[src/rtl/tdm_pkg.sv]
// Shared types and width helpers for the serial TDM demultiplexer.
// Widths below are for the default configuration; modules derive their own from the same helpers.
package tdm_pkg;

  typedef enum logic [1:0] {
    ST_IDLE = 2'd0,
    ST_RECV = 2'd1,
    ST_PAR  = 2'd2
  } tdm_state_e;

  localparam int unsigned NUM_CH_DEF = 2;
  localparam int unsigned WORD_W_DEF = 8;

  // Counter width for a modulo-n count; never narrower than one bit.
  function automatic int unsigned cnt_w(input int unsigned n);
    return (n > 1) ? $clog2(n) : 1;
  endfunction

  localparam int unsigned BIT_CNT_W = cnt_w(WORD_W_DEF);
  localparam int unsigned CH_CNT_W  = cnt_w(NUM_CH_DEF);

endpackage

[src/rtl/tdm_shift_rx.sv]
// MSB-first serial-to-parallel word assembler with bit counter.
// word_o presents the word including the bit being sampled, so the caller can store it on that edge.
module tdm_shift_rx
  import tdm_pkg::*;
#(
  parameter int unsigned WORD_W = 8
) (
  input  logic              clk,
  input  logic              rst,
  input  logic              bit_i,
  input  logic              en_i,
  input  logic              restart_i,
  output logic [WORD_W-1:0] word_o,
  output logic              word_done_o
);

  localparam int unsigned BitCntW = cnt_w(WORD_W);
  localparam logic [BitCntW-1:0] LastBit = BitCntW'(WORD_W - 1);

  logic [WORD_W-1:0]  shreg_q, shreg_d;
  logic [BitCntW-1:0] cnt_q, cnt_d;

  always_comb begin
    shreg_d     = shreg_q;
    cnt_d       = cnt_q;
    word_done_o = 1'b0;
    word_o      = {shreg_q[WORD_W-2:0], bit_i};
    if (en_i) begin
      if (restart_i) begin
        // Restart bit is the MSB of a fresh word; stale partial bits are dropped.
        shreg_d = {{(WORD_W-1){1'b0}}, bit_i};
        cnt_d   = BitCntW'(1);
      end else begin
        shreg_d = word_o;
        if (cnt_q == LastBit) begin
          cnt_d       = '0;
          word_done_o = 1'b1;
        end else begin
          cnt_d = cnt_q + 1'b1;
        end
      end
    end
  end

  always_ff @(posedge clk) begin
    if (rst) begin
      shreg_q <= '0;
      cnt_q   <= '0;
    end else begin
      shreg_q <= shreg_d;
      cnt_q   <= cnt_d;
    end
  end

endmodule

[src/rtl/tdm_demux.sv]
// Serial TDM demultiplexer: steers NUM_CH interleaved MSB-first words into channel registers.
// Define TDM_PARITY_EN to expect a trailing even-parity bit per frame and report par_err.
module tdm_demux
  import tdm_pkg::*;
#(
  parameter int unsigned NUM_CH = 2,
  parameter int unsigned WORD_W = 8
) (
  input  logic                     clk,
  input  logic                     rst,
  input  logic                     din,
  input  logic                     din_en,
  input  logic                     fsync,
  output logic [NUM_CH*WORD_W-1:0] ch_data,
  output logic [NUM_CH-1:0]        ch_strobe,
  output logic                     frame_done,
  output logic                     sync_err,
  output logic                     par_err
);

  localparam int unsigned ChCntW = cnt_w(NUM_CH);
  localparam logic [ChCntW-1:0] LastCh = ChCntW'(NUM_CH - 1);

  tdm_state_e                state_q, state_d;
  logic [ChCntW-1:0]         ch_cnt_q, ch_cnt_d;
  logic [NUM_CH*WORD_W-1:0]  ch_data_q, ch_data_d;
  logic [NUM_CH-1:0]         strobe_q, strobe_d;
  logic                      frame_done_q, frame_done_d;
  logic                      sync_err_q, sync_err_d;

  logic                      sr_en;
  logic                      sr_restart;
  logic [WORD_W-1:0]         word;
  logic                      word_done;

  // Any qualified fsync restarts the word; otherwise only data bits in RECV shift in.
  assign sr_restart = fsync;
  assign sr_en      = din_en & (fsync | (state_q == ST_RECV));

  tdm_shift_rx #(
    .WORD_W (WORD_W)
  ) u_shift_rx (
    .clk         (clk),
    .rst         (rst),
    .bit_i       (din),
    .en_i        (sr_en),
    .restart_i   (sr_restart),
    .word_o      (word),
    .word_done_o (word_done)
  );

`ifdef TDM_PARITY_EN
  logic parity_q, parity_d;
  logic par_err_q, par_err_d;
`endif

  always_comb begin
    state_d      = state_q;
    ch_cnt_d     = ch_cnt_q;
    ch_data_d    = ch_data_q;
    strobe_d     = '0;
    frame_done_d = 1'b0;
    sync_err_d   = sync_err_q;
`ifdef TDM_PARITY_EN
    parity_d     = parity_q;
    par_err_d    = 1'b0;
`endif

    unique case (state_q)
      ST_IDLE: begin
        if (din_en && fsync) begin
          ch_cnt_d = '0;
          state_d  = ST_RECV;
`ifdef TDM_PARITY_EN
          parity_d = din;
`endif
        end
      end

      ST_RECV: begin
        if (din_en) begin
          if (fsync) begin
            sync_err_d = 1'b1;
            ch_cnt_d   = '0;
`ifdef TDM_PARITY_EN
            parity_d   = din;
`endif
          end else begin
`ifdef TDM_PARITY_EN
            parity_d = parity_q ^ din;
`endif
            if (word_done) begin
              for (int k = 0; k < NUM_CH; k++) begin
                if (ch_cnt_q == ChCntW'(k)) begin
                  ch_data_d[k*WORD_W +: WORD_W] = word;
                  strobe_d[k]                   = 1'b1;
                end
              end
              if (ch_cnt_q == LastCh) begin
                ch_cnt_d = '0;
`ifdef TDM_PARITY_EN
                state_d  = ST_PAR;
`else
                frame_done_d = 1'b1;
                state_d      = ST_IDLE;
`endif
              end else begin
                ch_cnt_d = ch_cnt_q + 1'b1;
              end
            end
          end
        end
      end

`ifdef TDM_PARITY_EN
      ST_PAR: begin
        if (din_en) begin
          if (fsync) begin
            sync_err_d = 1'b1;
            ch_cnt_d   = '0;
            parity_d   = din;
            state_d    = ST_RECV;
          end else begin
            frame_done_d = 1'b1;
            // Even parity: XOR over data plus parity bit must be zero.
            par_err_d    = parity_q ^ din;
            state_d      = ST_IDLE;
          end
        end
      end
`endif

      default: state_d = ST_IDLE;
    endcase
  end

  always_ff @(posedge clk) begin
    if (rst) begin
      state_q      <= ST_IDLE;
      ch_cnt_q     <= '0;
      ch_data_q    <= '0;
      strobe_q     <= '0;
      frame_done_q <= 1'b0;
      sync_err_q   <= 1'b0;
    end else begin
      state_q      <= state_d;
      ch_cnt_q     <= ch_cnt_d;
      ch_data_q    <= ch_data_d;
      strobe_q     <= strobe_d;
      frame_done_q <= frame_done_d;
      sync_err_q   <= sync_err_d;
    end
  end

`ifdef TDM_PARITY_EN
  always_ff @(posedge clk) begin
    if (rst) begin
      parity_q  <= 1'b0;
      par_err_q <= 1'b0;
    end else begin
      parity_q  <= parity_d;
      par_err_q <= par_err_d;
    end
  end

  assign par_err = par_err_q;
`else
  assign par_err = 1'b0;
`endif

  assign ch_data    = ch_data_q;
  assign ch_strobe  = strobe_q;
  assign frame_done = frame_done_q;
  assign sync_err   = sync_err_q;

endmodule

[config.mk]
export PLATFORM = asap7
export DESIGN_NAME = tdm_demux
export DESIGN_NICKNAME = d
export VERILOG_FILES = /design/src/rtl/tdm_pkg.sv /design/src/rtl/tdm_shift_rx.sv /design/src/rtl/tdm_demux.sv
export SDC_FILE = /design/constraint.sdc
export NUM_CORES = 1
export LEC_CHECK = 0
export BUFFER_PORTS_ARGS = -buffer_cell BUFx2_ASAP7_75t_R
export CORE_MARGIN = 2
export CORE_UTILIZATION = 55
export CORNER = TC
export CTS_CLUSTER_DIAMETER = 25
export DETAILED_ROUTE_END_ITERATION = 8
export PLACE_DENSITY = 0.8
export SYNTH_ARGS = -nofsm -noshare
export SYNTH_HDL_FRONTEND = slang
export SYNTH_SLANG_ARGS = --single-unit
[constraint.sdc]
# times in ps, capacitances in fF
create_clock -name clk -period 320 [get_ports clk]
set_input_delay 16 -clock clk [delete_from_list [all_inputs] [get_ports clk]]
set_output_delay 16 -clock clk [all_outputs]
set_load 3 [all_outputs]
==> results of run 1 <==
-- registers in the layout (all words and copies together), names as in the netlist --
register and cells:
ch_data 16, u_shift_rx.shreg_q 7, u_shift_rx.cnt_q 3, ch_cnt_q 1, ch_strobe 1, frame_done 1
state_q 1, sync_err 1
-- power by group through the flow --
| stage | combinational [uW] | clock, uW | sequential [uW] |
|---|---|---|---|
| global placement | 11.1 | 0 | 121 |
| CTS | 11.5 | 68.2 | 116 |
| finish | 11.7 | 67.5 | 116 |
| global route | 12.4 | 72.0 | 117 |
| floorplan | 10.3 | 0 | 121 |
| detailed placement | 11.2 | 0 | 122 |
-- worst max-delay path by stage --
stage                       startpoint                       end  cells after the start
3_3_place_gp   state_q[0]$_SDFFE_PP0P_   ch_data[4]$_SDFFE_PP0P_                      4
6_report       state_q[0]$_SDFFE_PP0P_   ch_data[5]$_SDFFE_PP0P_                      4
3_5_place_dp   state_q[0]$_SDFFE_PP0P_   ch_data[5]$_SDFFE_PP0P_                      4
4_1_cts        state_q[0]$_SDFFE_PP0P_   ch_data[5]$_SDFFE_PP0P_                      4
2_1_floorplan  state_q[0]$_SDFFE_PP0P_  ch_data[11]$_SDFFE_PP0P_                      5
5_1_grt        state_q[0]$_SDFFE_PP0P_   ch_data[9]$_SDFFE_PP0P_                      4
-- final cells by class --
type | count | area [sq um] | share of cell area (%)
flip-flops and latches | 31 | 9.040 | 40.95
multi-input cells | 72 | 7.669 | 34.74
repair buffers | 26 | 1.895 | 8.587
inverters | 35 | 1.531 | 6.935
well taps | 42 | 1.225 | 5.548
clock buffers | 8 | 0.6707 | 3.038
tie cells | 1 | 0.04374 | 0.1982
-- repair_timing --
action	CTS	global route
hold buffers	1	1
gates resized for setup	0	0
endpoints found under the hold margin	3	1
endpoints found under the setup margin	0	0
-- worst min-delay path, cell delays in order --
cell and delay, ps:
BUFx2 18, OA21x2 23, OA21x2 16
-- per-stage QoR --
step / setup slack, ps / power, uW
final: 60.83 / 195.7
after CTS: 60.01 / 196.1
after global placement: 63.42 / 132.6
after detailed placement: 58.84 / 132.7
after floorplan: 81.57 / 131.6
after global routing: 50.56 / 200.8
-- placed cells by master, fill, tap and decap left out --
master | Yosys | final
BUFx4f | 0 | 2
BUFx2 | 8 | 32
AND2x2 | 6 | 6
OA211x2 | 9 | 9
OAI22x1 | 6 | 6
NAND2x1 | 7 | 7
DFFHQNx1 | 31 | 31
INVx1 | 35 | 35
AO21x1 | 4 | 4
AOI211x1 | 2 | 2
OR5x1 | 3 | 3
OR3x1 | 6 | 6
XOR2x2 | 1 | 1
TIELOx1 | 1 | 1
AND3x1 | 1 | 1
AND5x1 | 1 | 1
OR2x4 | 1 | 1
OA21x2 | 17 | 17
NOR2x1 | 4 | 4
AOI21x1 | 4 | 4
-- per-layer routing --
layer | global-route usage [%] | share of wire [%] | routed length [microns] | vias to the layer above
M7 | 0 | 0 | 0 | -
M6 | 0 | 0 | 0 | 0
M5 | 1.584 | 3.1 | 10 | 0
M4 | 2.459 | 10 | 33 | 18
M3 | 7.613 | 45 | 147 | 82
M2 | 9.500 | 42 | 136 | 646
M1 | - | - | - | 523
-- cell families after synthesis --
logic type,count (synthesis)
buffers and inverters,45
xor gates and xnor gates,1
DFF,31
AOI/OAI and AO/OA,42
and+or+nand+nor,29
other,1
==> metrics.md, run 1 <==
| Metric | Value |
|---|---|
| IO buf count | `24` |
| Row cnt | `21` |
| Top cell type's share of synthesized area | `47.18%` |
| Layout area overhead | `15.22%` |
| Compound-Gate Fraction of Synth Area | `25.19%` |
| Util after Layout | `66.75%` |
| # H-tree levels | `2` |
| Switching power | `45.56 uW` |
| Post-Synthesis Cells | `149` |
| Simple-Gate Fraction of Synth Area | `14.00%` |
| Fill count | `184` |
| Skew final | `4.110 ps` |
| Reg2Reg Depth | `4` |
| Adder-cell share of the synthesized area | `0%` |
| Crit path DAT | `298 ps` |
| CP bufs+invs | `0` |
| Antenna viol nets, final | `0` |
| Most frequent cell after synthesis | `INVx1` |
| Fmax | `3859 MHz` |
| Largest family of logic cells by synthesized area | `compound AO/OA/AOI/OAI gates` |
| Iter 0 DRT Violations | `12` |
| Share of post-route cells with drive strength above 1 | `39.31%` |
| Die X | `9.901 microns` |
| Yosys Warn Count | `1` |
| CP required | `359 ps` |
| Mapped Area | `19.16 sq um` |
| GRT Total Usage | `4.292%` |
| Number of remaining DRC errors | `0` |
| Critical R2R Launch | `state_q[0]$_SDFFE_PP0P_` |
| Via-to-Cell Ratio | `5.902` |
| CTS max path bufs | `2` |
| Top cells by count, synth | `35 x INVx1, 31 x DFFHQNx1, 17 x OA21x2` |
| Layout Nets | `177` |
| Final hold violations | `0` |
| DRT Pass-1 Iters | `2` |
| Pint | `150.1 uW` |
| CTS tree | `done` |
| Placed Area | `21.26 sq um` |
| Synth async-reset ratio | `0%` |
| Run status | `finished clean` |
| Ys flop type | `DFFHQNx1` |
| Worst-Skew Late Latency | `50 ps` |
| Crit Path Class | `reg -> reg` |
| Post-Route Setup TNS | `0 ps` |
| CP max stage cell | `OR5x1` |
| Seq pwr share | `59.5%` |
| Top delay family on crit path | `simple AND/OR/NAND/NOR gates` |
| Synth top area cells | `DFFHQNx1 47%, OA21x2 9.1%, INVx1 8.0%, OA211x2 5.5%, OAI22x1 4.6%` |
| CP max FO | `10` |
| # clock sinks | `31` |
| Synth Area per Inst | `0.1286 sq um` |
| Worst hold endpoint | `ch_data[8]$_SDFFE_PP0P_` |
| Crit-path cells | `OR3x1, OR5x1, NAND2x1, OA211x2` |
| Post-DP HPWL | `252.7 microns` |
| Setup crit start kind | `flip-flop` |
| Yosys reg bits | `31` |
| Switching Share | `23.29%` |
| Full die area | `98.03 sq um` |
| Register area share after synthesis | `47.18%` |
| Core area | `33.07 sq um` |
| Placed cells | `205` |
| Hold path start | `din` |
| Setup Fix Bufs, Post-CTS | `0` |
| Hold Crit Depth | `3` |
| Area leader, netlist | `DFFHQNx1` |
| Gpl congestion | `0.4703` |
| Max-slew headroom | `58.55%` |
| Design area | `22.07 sq um` |
| Die Y | `9.901 microns` |
| CTS clock-pin slew for the worst setup and hold paths | `28 ps` |
| Crit-path max cell delay | `82 ps` |
| Crit end category | `flip-flop` |
| Actual slew at the worst max-slew pin | `132.6 ps` |
| Reg2reg end | `ch_data[5]$_SDFFE_PP0P_` |
| I/O pin count | `26` |
| Worst min path class | `in -> reg` |
| Congestion Overflow GR | `0` |
| Syn Nets | `154` |
| CTS Buf Count | `5` |
| First-pass GRT wire length | `542 microns` |
| Vias in the first global route | `1,145` |
| Number of max-cap violations | `0` |
| Final WL | `327 microns` |
| Drt wl/cell | `1.521 microns` |
| Synth unique cells | `20` |
| Largest net degree at the start of global routing | `23` |
| Min Tclk post-route | `259.2 ps` |
| Cell area power density | `8864 nW/um^2` |
| Final setup fails | `0` |
| Final Cycle Share | `80.99%` |
| Post-synthesis xor/xnor area fraction | `0.8371%` |
| Max VDD drop | `4.827 mV` |
| Clock root buffer | `BUFx2` |
| Hold WS | `6.050 ps` |
| Non-Filler Instances | `215` |
| Initial core utilization | `57.94%` |
| Unrepaired setup endpoints after global routing | `no` |
| Slew Limit Fails | `0` |
| Slack of the worst reg-to-reg path | `61 ps` |
| Clk pwr share | `34.5%` |
| Leak | `0.02025 uW` |
| Antenna diode count | `0` |
| Gate power share | `6.0%` |
| Via count | `1,269` |
Power figures use the tool's default switching activity.
==> inputs of run 2 (changes only) <==
- clock period: 320 -> 260 ps (I/O delays scaled with it)
==> run 2 against run 1 <==
  * Non-clock buffer count is 4 higher
  * Largest cell class unchanged
  * Die area is the same
  * Largest power group unchanged
  * Highest routed layer unchanged
  * Core utilization rose by 1.1 points
  * Critical path depth unchanged
  * Maximum frequency increased by 2.8%
==> metrics.md, run 2 (synthesized netlist as in run 1, its figures left out) <==
| Metric | Value |
|---|---|
| Gpl congestion | `0.4747 (was 0.4703)` |
| Crit path DAT | `290 ps (was 298 ps)` |
| Reg2Reg Depth | `4 (unchanged)` |
| Crit Path Class | `reg -> reg (unchanged)` |
| I/O pin count | `26 (unchanged)` |
| Skew final | `3.759 ps (was 4.110 ps)` |
| Via count | `1,290 (was 1,269)` |
| Design area | `22.42 sq um (was 22.07 sq um)` |
| Crit-path cells | `OR3x1, OR5x1, NAND2x1, OA211x2 (unchanged)` |
| CTS Buf Count | `5 (unchanged)` |
| Post-DP HPWL | `247.9 microns (was 252.7 microns)` |
| Initial core utilization | `57.94% (unchanged)` |
| # clock sinks | `31 (unchanged)` |
| Top delay family on crit path | `simple AND/OR/NAND/NOR gates (unchanged)` |
| Setup crit start kind | `flip-flop (unchanged)` |
| First-pass GRT wire length | `535 microns (was 542 microns)` |
| Number of remaining DRC errors | `0 (unchanged)` |
| Post-Route Setup TNS | `0 ps (unchanged)` |
| Antenna viol nets, final | `0 (unchanged)` |
| Full die area | `98.03 sq um (unchanged)` |
| CP max FO | `11 (was 10)` |
| WL M2 | `136 microns (unchanged)` |
| DRT Pass-1 Iters | `4 (was 2)` |
| Total power | `247.3 uW (was 195.7 uW)` |
| CP max stage cell | `OR5x1 (unchanged)` |
| # H-tree levels | `2 (unchanged)` |
| Final WL | `328 microns (was 327 microns)` |
| Via-to-Cell Ratio | `5.917 (was 5.902)` |
| Worst-Skew Late Latency | `50 ps (about the same)` |
| Fmax | `3967 MHz (was 3859 MHz)` |
| Layout area overhead | `17.05% (was 15.22%)` |
| M3 wire len | `152 microns (was 147 microns)` |
| Core area | `33.07 sq um (unchanged)` |
| Most frequent cells in the layout | `35 x INVx1, 32 x BUFx2, 31 x DFFHQNx1 (unchanged)` |
| Layout Nets | `181 (was 177)` |
| Number of max-cap violations | `0 (unchanged)` |
| CP required | `298 ps (was 359 ps)` |
| Final Cycle Share | `96.94% (was 80.99%)` |
| Levels on crit path | `4 (unchanged)` |
| Worst min path class | `in -> reg (unchanged)` |
| Cell area power density | `11,030 nW/um^2 (was 8864 nW/um^2)` |
| Iter 0 DRT Violations | `28 (was 12)` |
| Leak | `0.02097 uW (was 0.02025 uW)` |
| Die X | `9.901 microns (unchanged)` |
| Crit end category | `flip-flop (unchanged)` |
| Final setup fails | `0 (unchanged)` |
| Crit-path max cell delay | `81 ps (was 82 ps)` |
| Die Y | `9.901 microns (unchanged)` |
| Max reg flops | `16 (unchanged)` |
| Slew Limit Fails | `0 (unchanged)` |
| Final hold violations | `0 (unchanged)` |
| Max VDD drop | `8.404 mV (was 4.827 mV)` |
| Min Tclk post-route | `252.1 ps (was 259.2 ps)` |
| GRT Total Usage | `4.206% (was 4.292%)` |
| CP bufs+invs | `0 (unchanged)` |
| Max-slew headroom | `60.14% (was 58.55%)` |
| Largest net degree at the start of global routing | `23 (unchanged)` |
| Clock root buffer | `BUFx2 (unchanged)` |
| Actual slew at the worst max-slew pin | `127.5 ps (was 132.6 ps)` |
| Congestion Overflow GR | `0 (unchanged)` |
| CTS max path bufs | `2 (unchanged)` |
| Unrepaired setup endpoints after global routing | `no (unchanged)` |
| Setup Fix Bufs, Post-CTS | `0 (unchanged)` |
| Row cnt | `21 (unchanged)` |
| Run status | `finished clean (unchanged)` |
| Drt wl/cell | `1.505 microns (was 1.521 microns)` |
| Share of post-route cells with drive strength above 1 | `40.34% (was 39.31%)` |
| Antenna diode count | `0 (unchanged)` |
| DR WL M4 | `27 microns (was 33 microns)` |
| Placed cells | `208 (was 205)` |
| Vias in the first global route | `1,171 (was 1,145)` |
| CTS tree | `done (unchanged)` |
| Commonest non-fill, non-tap cell in the layout | `INVx1 (unchanged)` |
| IO buf count | `24 (unchanged)` |
| Hold Crit Depth | `3 (unchanged)` |
| CTS clock-pin slew for the worst setup and hold paths | `29 ps (was 28 ps)` |
| Non-Filler Instances | `218 (was 215)` |
| Placed Area | `21.52 sq um (was 21.26 sq um)` |
| Hold WS | `2.899 ps (was 6.050 ps)` |
run 2: where the power goes:
part | internal [uW] | leakage, uW | switching [uW]
sequential | 142 | 0.00680 | 1.49
combinational | 6.52 | 0.0134 | 8.79
clock | 42.6 | 0.000784 | 46.3
run 2: final cells by class:
class	count	area (sq um)
clock buffers	7	0.6853
fillers	192	10.64
inverters	35	1.531
multi-input cells	72	7.669
flip-flops and latches	31	9.040
well taps	42	1.225
tie cells	1	0.04374
repair buffers	30	2.231
run 2: repair_timing:
action / CTS / global route
hold buffers: 2 / 1
hold endpoints to repair: 8 / 2
gates resized for setup: 0 / 0
run 2: tightest hold or removal path, cell delays in order:
cell and delay [ps]:
BUFx2 13, BUFx2 28, AOI211x1 14
run 2: through the flow:
| step | setup WS, ps | util, % |
|---|---|---|
| final | 7.949 | 67.81 |
| after global routing | 1.118 | 67.81 |
| after CTS | 9.762 | 67.59 |
| after detailed placement | 10.67 | 65.08 |
| after global placement | 13.84 | 65.08 |
| after floorplan | 21.57 | - |
run 2: worst paths after layout:
| path | startpoint | endpoint | slack [ps] |
|---|---|---|---|
| min | rst | state_q[0]$_SDFFE_PP0P_ | 3 |
| max | state_q[0]$_SDFFE_PP0P_ | ch_data[11]$_SDFFE_PP0P_ | 8 |
| max reg2reg | state_q[0]$_SDFFE_PP0P_ | ch_data[11]$_SDFFE_PP0P_ | 8 |
| min reg2reg | ch_data[3]$_SDFFE_PP0P_ | ch_data[3]$_SDFFE_PP0P_ | 52 |
run 2: metal layers:
| layer | share of wire [%] | up-vias | track usage (%) |
|---|---|---|---|
| M5 | 3.7 | 0 | 1.959 |
| M6 | 0 | 0 | 0 |
| M1 | - | 530 | - |
| M7 | 0 | - | 0 |
| M4 | 8.2 | 19 | 1.762 |
| M2 | 41 | 671 | 9.097 |
| M3 | 46 | 70 | 7.832 |
